<file path="src/rtl/booth_divider_if.sv">
// booth_divider_if
//   Request/Done handshake bundle shared by the arithmetic unit's sequential
//   multiplier and divider.
//   master : drives Request/Dividend/Divisor, observes results and Done
//   slave  : the divider side, consumes operands and produces results
//   Parameter N_LEN sets operand/result width and must match the divider.
interface booth_divider_if #(
    parameter int N_LEN = 8
);
    logic             Request;
    logic [N_LEN-1:0] Dividend;
    logic [N_LEN-1:0] Divisor;
    logic [N_LEN-1:0] Quotient;
    logic [N_LEN-1:0] Remainder;
    logic             DivByZero;
    logic             Done;

    modport master (
        output Request, Dividend, Divisor,
        input  Quotient, Remainder, DivByZero, Done
    );

    modport slave (
        input  Request, Dividend, Divisor,
        output Quotient, Remainder, DivByZero, Done
    );
endinterface

</file>
<file path="src/rtl/booth_divider.sv">
// booth_divider
//   Sequential signed two's-complement divider. Runs radix-2 restoring
//   division on operand magnitudes, one quotient bit per clock, then applies
//   sign correction (quotient truncates toward zero, remainder follows the
//   dividend's sign).
// Ports
//   Clock : rising-edge clock
//   Reset : synchronous active-high reset, aborts any operation in flight
//   bus   : booth_divider_if.slave (Request, Dividend, Divisor in;
//           Quotient, Remainder, DivByZero, Done out)
// Optional build macro
//   DIVIDER_EARLY_EXIT_EN : when defined, an operation whose divisor magnitude
//   exceeds the dividend magnitude finishes straight from PREP.
module booth_divider #(
    parameter int N_LEN = 8
) (
    input logic           Clock,
    input logic           Reset,
    booth_divider_if.slave bus
);
    localparam int CW = $clog2(N_LEN);

    typedef enum logic [1:0] {
        IDLE = 2'd0,
        PREP = 2'd1,
        ITER = 2'd2,
        FIX  = 2'd3
    } state_t;

    state_t           state_q,     state_d;
    logic [CW-1:0]    cnt_q,       cnt_d;
    logic [N_LEN-1:0] dividend_q,  dividend_d;
    logic [N_LEN-1:0] divisor_q,   divisor_d;
    logic [N_LEN:0]   rem_q,       rem_d;
    logic [N_LEN-1:0] quo_sh_q,    quo_sh_d;
    logic [N_LEN-1:0] dmag_q,      dmag_d;
    logic             quo_neg_q,   quo_neg_d;
    logic             rem_neg_q,   rem_neg_d;
    logic [N_LEN-1:0] quotient_q,  quotient_d;
    logic [N_LEN-1:0] remainder_q, remainder_d;
    logic             dbz_q,       dbz_d;

    // Magnitudes of the latched operands; the most negative value negates to
    // itself, which read as unsigned is exactly its magnitude.
    logic [N_LEN-1:0] dvd_mag;
    logic [N_LEN-1:0] dvs_mag;
    assign dvd_mag = dividend_q[N_LEN-1] ? (~dividend_q + 1'b1) : dividend_q;
    assign dvs_mag = divisor_q[N_LEN-1]  ? (~divisor_q  + 1'b1) : divisor_q;

    // One restoring step: shift {R,Q} left and trial-subtract the divisor.
    // R never exceeds 2*|Divisor|-1, so the top bit of the difference is a
    // reliable borrow/negative indicator.
    logic [N_LEN:0]   shifted_r;
    logic [N_LEN-1:0] shifted_q;
    logic [N_LEN:0]   trial;
    assign shifted_r = {rem_q[N_LEN-1:0], quo_sh_q[N_LEN-1]};
    assign shifted_q = {quo_sh_q[N_LEN-2:0], 1'b0};
    assign trial     = shifted_r - {1'b0, dmag_q};

    // State and datapath registers; reset clears everything so an aborted
    // operation leaves no partial results behind.
    always_ff @(posedge Clock) begin
        if (Reset) begin
            state_q     <= IDLE;
            cnt_q       <= '0;
            dividend_q  <= '0;
            divisor_q   <= '0;
            rem_q       <= '0;
            quo_sh_q    <= '0;
            dmag_q      <= '0;
            quo_neg_q   <= 1'b0;
            rem_neg_q   <= 1'b0;
            quotient_q  <= '0;
            remainder_q <= '0;
            dbz_q       <= 1'b0;
        end else begin
            state_q     <= state_d;
            cnt_q       <= cnt_d;
            dividend_q  <= dividend_d;
            divisor_q   <= divisor_d;
            rem_q       <= rem_d;
            quo_sh_q    <= quo_sh_d;
            dmag_q      <= dmag_d;
            quo_neg_q   <= quo_neg_d;
            rem_neg_q   <= rem_neg_d;
            quotient_q  <= quotient_d;
            remainder_q <= remainder_d;
            dbz_q       <= dbz_d;
        end
    end

    // Next-state and datapath control. Results only change in PREP (early
    // finishes) and FIX, so they hold between operations.
    always_comb begin
        state_d     = state_q;
        cnt_d       = cnt_q;
        dividend_d  = dividend_q;
        divisor_d   = divisor_q;
        rem_d       = rem_q;
        quo_sh_d    = quo_sh_q;
        dmag_d      = dmag_q;
        quo_neg_d   = quo_neg_q;
        rem_neg_d   = rem_neg_q;
        quotient_d  = quotient_q;
        remainder_d = remainder_q;
        dbz_d       = dbz_q;

        case (state_q)
            IDLE: begin
                if (bus.Request) begin
                    dividend_d = bus.Dividend;
                    divisor_d  = bus.Divisor;
                    state_d    = PREP;
                end
            end

            PREP: begin
                quo_neg_d = dividend_q[N_LEN-1] ^ divisor_q[N_LEN-1];
                rem_neg_d = dividend_q[N_LEN-1];
                rem_d     = '0;
                quo_sh_d  = dvd_mag;
                dmag_d    = dvs_mag;
                cnt_d     = '0;
                if (divisor_q == '0) begin
                    quotient_d  = '1;
                    remainder_d = dividend_q;
                    dbz_d       = 1'b1;
                    state_d     = IDLE;
                end
`ifdef DIVIDER_EARLY_EXIT_EN
                else if (dvs_mag > dvd_mag) begin
                    quotient_d  = '0;
                    remainder_d = dividend_q;
                    dbz_d       = 1'b0;
                    state_d     = IDLE;
                end
`endif
                else begin
                    state_d = ITER;
                end
            end

            ITER: begin
                if (!trial[N_LEN]) begin
                    rem_d    = trial;
                    quo_sh_d = shifted_q | {{(N_LEN-1){1'b0}}, 1'b1};
                end else begin
                    rem_d    = shifted_r;
                    quo_sh_d = shifted_q;
                end
                cnt_d = cnt_q + 1'b1;
                if (cnt_q == CW'(N_LEN-1)) begin
                    state_d = FIX;
                end
            end

            FIX: begin
                quotient_d  = quo_neg_q ? (~quo_sh_q + 1'b1) : quo_sh_q;
                remainder_d = rem_neg_q ? (~rem_q[N_LEN-1:0] + 1'b1)
                                        : rem_q[N_LEN-1:0];
                dbz_d       = 1'b0;
                state_d     = IDLE;
            end

            default: begin
                state_d = IDLE;
            end
        endcase
    end

    assign bus.Done      = (state_q == IDLE);
    assign bus.Quotient  = quotient_q;
    assign bus.Remainder = remainder_q;
    assign bus.DivByZero = dbz_q;
endmodule

</file>
<file path="src/flat_wrapper.sv">
// flat-port wrapper written by rule: the top's interface ports become plain ports
module booth_divider_flat 
#(
    parameter int N_LEN = 8
)
  (Clock, Reset, bus_Request, bus_Dividend, bus_Divisor, bus_Quotient, bus_Remainder, bus_DivByZero, bus_Done);
  booth_divider_if #(.N_LEN(N_LEN)) bus_i ();
  input logic Clock;
  input logic Reset;
  input wire logic [$bits(bus_i.Request)-1:0] bus_Request;
  input wire logic [$bits(bus_i.Dividend)-1:0] bus_Dividend;
  input wire logic [$bits(bus_i.Divisor)-1:0] bus_Divisor;
  output wire logic [$bits(bus_i.Quotient)-1:0] bus_Quotient;
  output wire logic [$bits(bus_i.Remainder)-1:0] bus_Remainder;
  output wire logic [$bits(bus_i.DivByZero)-1:0] bus_DivByZero;
  output wire logic [$bits(bus_i.Done)-1:0] bus_Done;
  assign bus_i.Request = bus_Request;
  assign bus_i.Dividend = bus_Dividend;
  assign bus_i.Divisor = bus_Divisor;
  assign bus_Quotient = bus_i.Quotient;
  assign bus_Remainder = bus_i.Remainder;
  assign bus_DivByZero = bus_i.DivByZero;
  assign bus_Done = bus_i.Done;
  booth_divider #(.N_LEN(N_LEN)) u_core (.Clock(Clock), .Reset(Reset), .bus(bus_i));
endmodule
</file>
<file path="config.mk">
export PLATFORM = asap7
export DESIGN_NAME = booth_divider_flat
export DESIGN_NICKNAME = d
export VERILOG_FILES = /design/src/rtl/booth_divider_if.sv /design/src/rtl/booth_divider.sv /design/src/flat_wrapper.sv
export SDC_FILE = /design/constraint.sdc
export NUM_CORES = 1
export LEC_CHECK = 0
export BUFFER_PORTS_ARGS = -buffer_cell BUFx4_ASAP7_75t_R
export CAP_MARGIN = 10
export CORE_MARGIN = 1
export CORE_UTILIZATION = 57
export CORNER = BC
export CTS_BUF_LIST = BUFx2_ASAP7_75t_R BUFx4_ASAP7_75t_R BUFx8_ASAP7_75t_R
export DETAILED_ROUTE_END_ITERATION = 12
export PLACE_DENSITY_LB_ADDON = 0.12
export SETUP_SLACK_MARGIN = 50.0
export SLEW_MARGIN = 20
export SYNTH_ARGS = -nofsm -noshare
export SYNTH_HDL_FRONTEND = slang
export SYNTH_SLANG_ARGS = --single-unit
</file>
<file path="constraint.sdc">
# times in ps, capacitances in fF
create_clock -name Clock -period 740 [get_ports Clock]
set_input_delay 74 -clock Clock [delete_from_list [all_inputs] [get_ports Clock]]
set_output_delay 74 -clock Clock [all_outputs]
set_load 0.5 [all_outputs]
</file>
==> results of run 1 <==
## registers in the layout, indices dropped and copies added, names as in the netlist
register	cells
u_core.bus.Quotient	8
u_core.bus.Remainder	8
u_core.dividend_q	8
u_core.divisor_q	8
u_core.dmag_q	8
u_core.quo_sh_q	8
u_core.rem_q	8
u_core.cnt_q	3
u_core.state_q	2
u_core.bus.DivByZero	1
u_core.quo_neg_q	1
u_core.rem_neg_q	1
## final cells by class
type	instances	area (um^2)	share of cell area, %
Multi-Input combinational cell	284	31.24	52.91
Sequential cell	64	18.66	31.60
Timing Repair Buffer	36	3.674	6.222
Inverter	52	2.274	3.852
Tap cell	70	2.041	3.457
Clock buffer	11	0.9040	1.531
Clock inverter	4	0.2479	0.4198
## cell usage in the layout, fill, tap and decap left out, types with 9 or more instances in the layout
cell type,instances
DFFHQNx1,64
INVx1,52
OA211x2,36
BUFx4,36
AO21x1,32
NAND2x1,32
XNOR2x2,28
OR3x1,21
AND2x2,20
AND3x1,20
NOR2x1,14
OAI21x1,11
OA21x2,10
BUFx2,10
AO221x1,9
## final timing paths
check | from | to
worst min-delay path | u_core.bus.Remainder[4] | u_core.bus.Remainder[4]
worst max register to register | u_core.state_q[0] | u_core.quo_sh_q[3]
worst min register to register | u_core.bus.Remainder[4] | u_core.bus.Remainder[4]
worst max-delay path | u_core.state_q[0] | u_core.quo_sh_q[3]
## metrics by stage
step | cell area, um^2 | util, % | total power [mW] | setup WS [ps]
detailed placement | 57.90 | 63.03 | 0.2690 | 446.0
global placement | 57.90 | 63.03 | 0.2679 | 450.9
finish | 59.05 | 64.29 | 0.3364 | 467.1
floorplan | 54.41 | - | 0.2581 | 490.9
CTS | 59.05 | 64.29 | 0.3365 | 471.3
global route | 59.05 | 64.29 | 0.3466 | 455.3
## routing by layer
| metal | vias to the layer above | GRT usage [%] |
|---|---|---|
| M6 | 0 | 0 |
| M7 | - | 0 |
| M1 | 1512 | - |
| M5 | 0 | 2.481 |
| M4 | 26 | 2.455 |
| M3 | 147 | 16.24 |
| M2 | 2028 | 21.10 |
## power by group through the flow
stage	clock (mW)	combinational (mW)	sequential, mW
global route	0.0770	0.108	0.161
floorplan	0	0.100	0.158
detailed placement	0	0.104	0.166
global placement	0	0.103	0.165
finish	0.0724	0.104	0.160
CTS	0.0725	0.104	0.160
## worst max-delay path, cell delays in order (launching register included)
cell and delay [ps]:
DFFHQNx1 85, INVx1 37, NAND2x1 57, NAND2x1 38, OAI22x1 18, AO21x1 15, AND2x2 14
## cell families after synthesis
kind of cell	Yosys count	share of synthesized area (%)
AND/OR/NAND/NOR	124	20.31
adder cells (fa/ha/maj)	6	1.581
XOR/XNOR	35	10.37
flip-flops	64	34.30
AO/OA/AOI/OAI	119	25.16
buffers and inverters	80	8.280
==> flow_summary.ini, run 1 <==
[sta]
fmax_ghz = 3.664
finalHoldViolations = 0
tightest_slew_ps = 211.4
min_period_ps = 272.9
drv_slew = 0
finalCritPeriodShare_pct = 36.88
final-setup-viol-count = 0
rsz0062_at_grt = false
finalSetupTns_ps = 0
fin_hold_ws_ps = 41.47
max_slew_margin_pct = 33.94
clock_skew_ps = 3.485

[power]
p_comb_share_pct = 30.8
irDropWorstVdd_mv = 1.721
switching_power_uw = 108.0
power_leakage_nw = 38.96
seqPwrFrac_pct = 47.7
clkPwrFrac_pct = 21.5
power.density_mw_per_mm2 = 5697
p_int_uw = 228.4
sw_frac_of_total_pct = 32.09

[drt]
wl_m4_um = 68
first_iter_violations = 107
route.m3.wl_um = 451
wl_m2_um = 408
ant_nets = 0
top_layer = M5
drt-total-wl_um = 946
wl_per_cell_um = 1.816
vias = 3713
drc = 0
firstDrtPassIters = 5
drt-vias-per-instance = 7.127

[die]
fp.dieArea_um2 = 138.5
die_h_um = 11.77
ioPinCount = 37
core_area_um2 = 91.85
start_util_pct = 59.24
rows = 35
die_w_um = 11.77

[clocking]
post_cts.resized_instances = 0
cts_made_buffers = 9
cts_hold_buf = 0
cts-root-buf = BUFx2
htreeDepth = 3
clkSlewWorstSetupHoldPaths_ps = 24
cts_buffer_depth = 2
tritoncts = built
cts_setup_buffers = 0
clkLatencyLatePin_ps = 45
cts_sinks = 64

[run]
maxCapViolations = 0

[global_route]
grt_max_degree = 47
grt_use_total_pct = 8.635
grt_pass1_vias = 3323
overflow = 0
grt_pass1_wl_mm = 1.554

[worst_hold_path]
worstHoldPathCells = 1
hold_class = flip-flop to flip-flop

[place]
placed_cells = 506
hpwl_um = 706.4
place_congestion = 0.5650
numPortBuffers = 36

[cells_and_area]
fillCellCount = 506
areaGrowthSynthToFinish_pct = 8.520
antenna_cells = 0
drive_above_1_share_pct = 36.81
nNetsFinal = 467
final_cells = 521

[synthesis]
syn_inst = 428
yosysWarnings = 1
synth_top_area_share_pct = 34.30
yosysSeqAreaShare_pct = 34.30
synthTopCellsByArea = DFFHQNx1 34%, XNOR2x2 8.3%, OA211x2 7.7%
synthTopCellsByCount = 64 x DFFHQNx1, 52 x INVx1, 36 x OA211x2
synth_area_um2 = 54.41
synth.net_count = 448
netlist.top_cell.by_area = DFFHQNx1
yosysMostFrequentCell = DFFHQNx1
synthFlopType = DFFHQNx1
ys_seq_elements = 64
async_reset_ff_share_pct = 0
syn_area_per_cell_um2 = 0.1271
ys_types = 34

[setup_path]
arrival_ps = 311
worst-r2r-setup-slack_ps = 467
r2r_cells = 6
critPathRequiredTime_ps = 778
crit_fanout = 19
startpoint_type = flip-flop
crit_path_end_kind = flip-flop
path_class = flip-flop to flip-flop

[run_status]
status = complete, no violations
(Power assumes the default switching activity.)
==> run 2, diff against run 1 <==
Settings changed: CORE_UTILIZATION 57 to 56.
Clock period 740 ps to 230 ps, I/O delays scaled along.
==> run 2 against run 1 <==
The run now ends with negative setup slack unresolved. Worst hold slack lost 31 ps. First-iteration DRC count shrank 5.6%. Worst setup slack lost 470 ps. Sequential cell count is the same. Count of clock-buffer cells in the layout grew 2. Final area grew 13%. Clock skew shrank 0.33 ps. Largest power group unchanged.
==> flow_summary.ini, run 2 (synthesis results as in run 1) <==
[run_status]
status = finished with violations
violations = negative setup slack

[global_route]
grt_max_degree = 31
grt_use_total_pct = 9.529
grt_pass1_wl_mm = 1.696
overflow = 0
grt_pass1_vias = 3699

[drt]
ant_nets = 0
wl_per_cell_um = 1.782
drt-vias-per-instance = 6.935
vias = 4140
firstDrtPassIters = 4
drc = 0
drt-total-wl_mm = 1.064
first_iter_violations = 101

[worst_hold_path]
worstHoldPathCells = 3
hold_class = input port to flip-flop

[sta]
setup_ws_ps = -5.715
fin_hold_ws_ps = 10.80
rsz0062_at_grt = true
fmax_ghz = 4.242
drv_slew = 0
final-setup-viol-count = 6
min_period_ps = 235.7
finalHoldViolations = 0
tightest_slew_ps = 87.05
max_slew_margin_pct = 72.80
clock_skew_ps = 3.159
finalCritPeriodShare_pct = 102.5

[place]
dp_slack_ps = -16.56
numPortBuffers = 36
hpwl_um = 785.5
placed_cells = 545
place_congestion = 0.5787

[cells_and_area]
fillCellCount = 506
areaGrowthSynthToFinish_pct = 22.88
final_cell_mix = 60 x DFFHQNx1, 51 x INVx1, 50 x BUFx3
nNetsFinal = 542
drive_above_1_share_pct = 48.76
final_common_cell = DFFHQNx1
seq_area_um2 = 18.72
multi_input_area_um2 = 32.34
finish.utilization_pct = 69.99
final_cells = 597
antenna_cells = 0

[clocking]
clkLatencyLatePin_ps = 45
cts_made_buffers = 9
cts_sinks = 64
cts-root-buf = BUFx2
htreeDepth = 3
clkSlewWorstSetupHoldPaths_ps = 23
tritoncts = built
cts_buffer_depth = 2

[setup_path]
rr_endpoint = u_core.rem_q[4]
arrival_ps = 280
r2r_cells = 10
r2r_start = u_core.dmag_q[0]
crit_path_end_kind = flip-flop
startpoint_type = flip-flop
path_class = flip-flop to flip-flop
crit_path_start = u_core.dmag_q[0]
worst-r2r-setup-slack_ps = -6
timing.critical_path.to = u_core.rem_q[4]
crit_fanout = 6
critPathRequiredTime_ps = 275

[die]
ioPinCount = 37
die_w_um = 11.86
core_area_um2 = 95.53
fp.dieArea_um2 = 140.6
start_util_pct = 56.96
die_h_um = 11.86
rows = 36

[power]
power_leakage_nw = 47.91
power.total_mw = 1.161
power.density_mw_per_mm2 = 17370
irDropWorstVdd_mv = 4.118

[run]
maxCapViolations = 0
[run 2: changes by cell type in the layout (fill, tap and decap cells not counted), moves of 2 or more]
cell / previous run / this run
BUFx3: 0 / 50
BUFx2: 10 / 29
BUFx6f: 0 / 7
NAND2x1: 32 / 27
NAND2x2: 0 / 5
DFFHQNx1: 64 / 60
DFFHQNx2: 0 / 4
AND3x1: 20 / 17
AND3x4: 0 / 3
NOR2x2: 0 / 2
[run 2: repair_timing]
action,4_1_cts,5_1_grt
pin swaps,10,6
endpoints found under the hold margin,8,13
setup buffers,8,12
cloned,1,0
resized for setup,15,2
endpoints found under the setup margin,44,28
hold buffers,4,13
[run 2: power by group]
part | internal [mW] | total, mW | leakage (nW) | switching [mW]
Clock | 0.0892 | 0.232 | 0.707 | 0.143
Sequential | 0.464 | 0.499 | 10.6 | 0.0355
Combinational | 0.247 | 0.430 | 36.6 | 0.183
[run 2: layer usage]
layer  share of wire [%]  wire length (um)  vias to the layer above  GRT usage, %
M7                     0                 0                        -             0
M6                     0                 0                        0             0
M5                   2.6                28                        0         3.404
M4                   7.1                76                       29         2.617
M3                    50               530                      198         18.61
M2                    40               428                     2249         22.01
M1                     -                 -                     1664             -
[run 2: metrics by stage]
step                setup TNS, ps  cell area [um^2]
floorplan                  -104.1             55.10
global placement           -70.63             61.88
detailed placement         -111.1             61.88
CTS                        -23.20             64.69
global route               -80.59             66.86
finish                     -18.00             66.86
[run 2: layout make-up]
cell class              count  share of cell area (%)
clock inverters             1                 0.08722
inverters                  52                   3.423
repair buffers            110                   15.42
flip-flops and latches     64                   28.00
well taps                  72                   3.140
multi-input cells         285                   48.36
clock buffers              13                   1.570
[run 2: worst min-delay path by stage]
| stage | from | to | slack [ps] |
|---|---|---|---|
| after floorplan | Reset | u_core.bus.Remainder[7] | 29 |
| after global placement | u_core.bus.Remainder[5] | u_core.bus.Remainder[5] | 40 |
| after detailed placement | u_core.bus.Remainder[4] | u_core.bus.Remainder[4] | 40 |
| after CTS | bus_Dividend[2] | u_core.dividend_q[2] | 0.01 |
| after global routing | bus_Request | u_core.state_q[0] | 7 |
| final | Reset | u_core.bus.Remainder[5] | 11 |
[run 2: worst max-delay path: stages, from the launching register on]
cell and delay (ps):
DFFHQNx1 41, INVx1 11, AND2x2 17, FAx1 18, MAJx2 26, OA21x2 19, OA31x2 20, XNOR2x1 19
BUFx3 20, OR3x1 21, AO32x1 21
==> run 3, diff against run 2 <==
Settings changed: CTS_BUF_LIST BUFx2_ASAP7_75t_R BUFx4_ASAP7_75t_R BUFx8_ASAP7_75t_R to BUFx4_ASAP7_75t_R.
==> run 3 against run 2 <==
The run still ends with negative setup slack unresolved. Sequential share of layout area grew 0.11 points. Core utilization shrank 0.32 points. Combinational power is essentially flat. Worst hold slack lost 8.8 ps. Wire length shrank 1.4%. Via count shrank 0.97%. Critical path depth is the same. Sequential cell count is the same. Maximum frequency shrank 0.12%. Worst setup slack lost 0.28 ps. Critical endpoint is now u_core.rem_q[3]. Largest power group unchanged.
==> flow_summary.ini, run 3 (synthesis results as in run 1) <==
[global_route]
grt_max_degree = 31
grt_pass1_vias = 3667
overflow = 0
grt_pass1_wl_mm = 1.694
grt_use_total_pct = 9.504

[cells_and_area]
nNetsFinal = 532
areaGrowthSynthToFinish_pct = 22.32
drive_above_1_share_pct = 47.77
final_common_cell = DFFHQNx1
antenna_cells = 0
final_cell_mix = 61 x DFFHQNx1, 51 x INVx1, 47 x BUFx4
final_cells = 587

[sta]
finalHoldViolations = 0
tightest_slew_ps = 86.47
fin_hold_ws_ps = 2.051
fmax_ghz = 4.237
clock_skew_ps = 2.839
max_slew_margin_pct = 72.98
final-setup-viol-count = 7
rsz0062_at_grt = true
setup_ws_ps = -5.995
drv_slew = 0
finalCritPeriodShare_pct = 102.6
min_period_ps = 236.0

[setup_path]
slowest_stage = DFFHQNx1
path_class = flip-flop to flip-flop
r2r_start = u_core.dmag_q[0]
crit_path_start = u_core.dmag_q[0]
arrival_ps = 280
path_cells = INVx1 -> AND2x2 -> FAx1 -> MAJx2 -> OA21x2 -> OA31x2 -> XNOR2x1 -> BUFx3 -> OR3x1 -> AO32x1
r2r_cells = 10
startpoint_type = flip-flop
crit_buf_inv = 2
crit_fanout = 6
rr_endpoint = u_core.rem_q[3]
max_stage_delay_ps = 39
timing.critical_path.to = u_core.rem_q[3]
worst-r2r-setup-slack_ps = -6
cp_top_family = compound AO/OA/AOI/OAI gates
cp_num_cells = 10
crit_path_end_kind = flip-flop
critPathRequiredTime_ps = 274

[drt]
wl_m4_um = 80
ant_nets = 0
first_iter_violations = 135
route.m3.wl_um = 507
wl_per_cell_um = 1.787
drt-total-wl_mm = 1.049
drt-vias-per-instance = 6.985
firstDrtPassIters = 3
wl_m2_um = 432
vias = 4100
drc = 0

[die]
core_area_um2 = 95.53
start_util_pct = 56.96
fp.dieArea_um2 = 140.6
die_w_um = 11.86
ioPinCount = 37
rows = 36
die_h_um = 11.86

[worst_hold_path]
min_from = bus_Dividend[2]
hold_class = input port to flip-flop

[clocking]
clkSlewWorstSetupHoldPaths_ps = 16
cts_made_buffers = 9
cts_sinks = 64
cts_buffer_depth = 2
clkLatencyLatePin_ps = 46
htreeDepth = 3
tritoncts = built
cts-root-buf = BUFx4

[place]
numPortBuffers = 36
dp_slack_ps = -16.56
placed_cells = 545
hpwl_um = 785.5
place_congestion = 0.5787

[run]
maxCapViolations = 0

[power]
power.density_mw_per_mm2 = 18020
irDropWorstVdd_mv = 5.272
power_leakage_nw = 47.88

[run_status]
status = finished with violations
violations = negative setup slack
-- run 3: changes by cell type in the layout (fill, tap and decap cells not counted), moves of 2 or more --
| cell | previous run | this run |
|---|---|---|
| BUFx3 | 50 | 45 |
| BUFx6f | 7 | 9 |
| BUFx2 | 29 | 10 |
| BUFx4 | 36 | 47 |
-- run 3: worst min-delay path by stage --
stage	end	slack (ps)	cells past startpoint
2_1_floorplan	u_core.bus.Remainder[7]	29	2
3_3_place_gp	u_core.bus.Remainder[5]	40	1
3_5_place_dp	u_core.bus.Remainder[4]	40	1
4_1_cts	u_core.dividend_q[5]	1	2
5_1_grt	u_core.dividend_q[7]	0.1	2
6_report	u_core.dividend_q[2]	2	2
-- run 3: per-layer routing --
metal	up-vias	GRT usage [%]	share of wire, %
M7	-	0	0
M2	2221	22.44	41
M4	28	2.559	7.6
M6	0	0	0
M1	1644	-	-
M3	207	18.25	48
M5	0	3.313	2.7
-- run 3: stage by stage --
step | area (um^2) | utilization [%] | total power, mW | TNS (ps)
floorplan | 55.10 | - | 0.8373 | -104.1
global placement | 61.88 | 64.77 | 0.9080 | -70.63
detailed placement | 61.88 | 64.77 | 0.9128 | -111.1
CTS | 64.85 | 67.89 | 1.184 | -22.92
global route | 66.56 | 69.67 | 1.234 | -79.24
finish | 66.56 | 69.67 | 1.200 | -21.93
-- run 3: repair_timing --
item,in CTS,in global routing
setup endpoints to repair,44,28
pin swaps,9,8
hold buffers,1,9
endpoints found under the hold margin,4,9
setup buffers,9,8
gates cloned,1,0
resized for setup,17,6
-- run 3: worst reg2reg max path: stages (launching register included) --
cell      delay (ps)
DFFHQNx1          39
INVx1             11
AND2x2            17
FAx1              18
MAJx2             26
OA21x2            19
OA31x2            20
XNOR2x1           20
BUFx3             20
OR3x1             22
AO32x1            22
-- run 3: area by class of cell --
type	count	area [um^2]
inverters	52	2.289
multi-input cells	285	32.46
flip-flops and latches	64	18.71
clock buffers	12	1.225
fillers	508	28.97
repair buffers	100	9.667
clock inverters	2	0.1166
well taps	72	2.100
-- run 3: where the power goes --
part | internal, mW | total [mW] | switching (mW) | leakage [nW]
clock | 0.126 | 0.270 | 0.143 | 0.979
combinational | 0.245 | 0.427 | 0.182 | 36.3
sequential | 0.466 | 0.502 | 0.0359 | 10.6
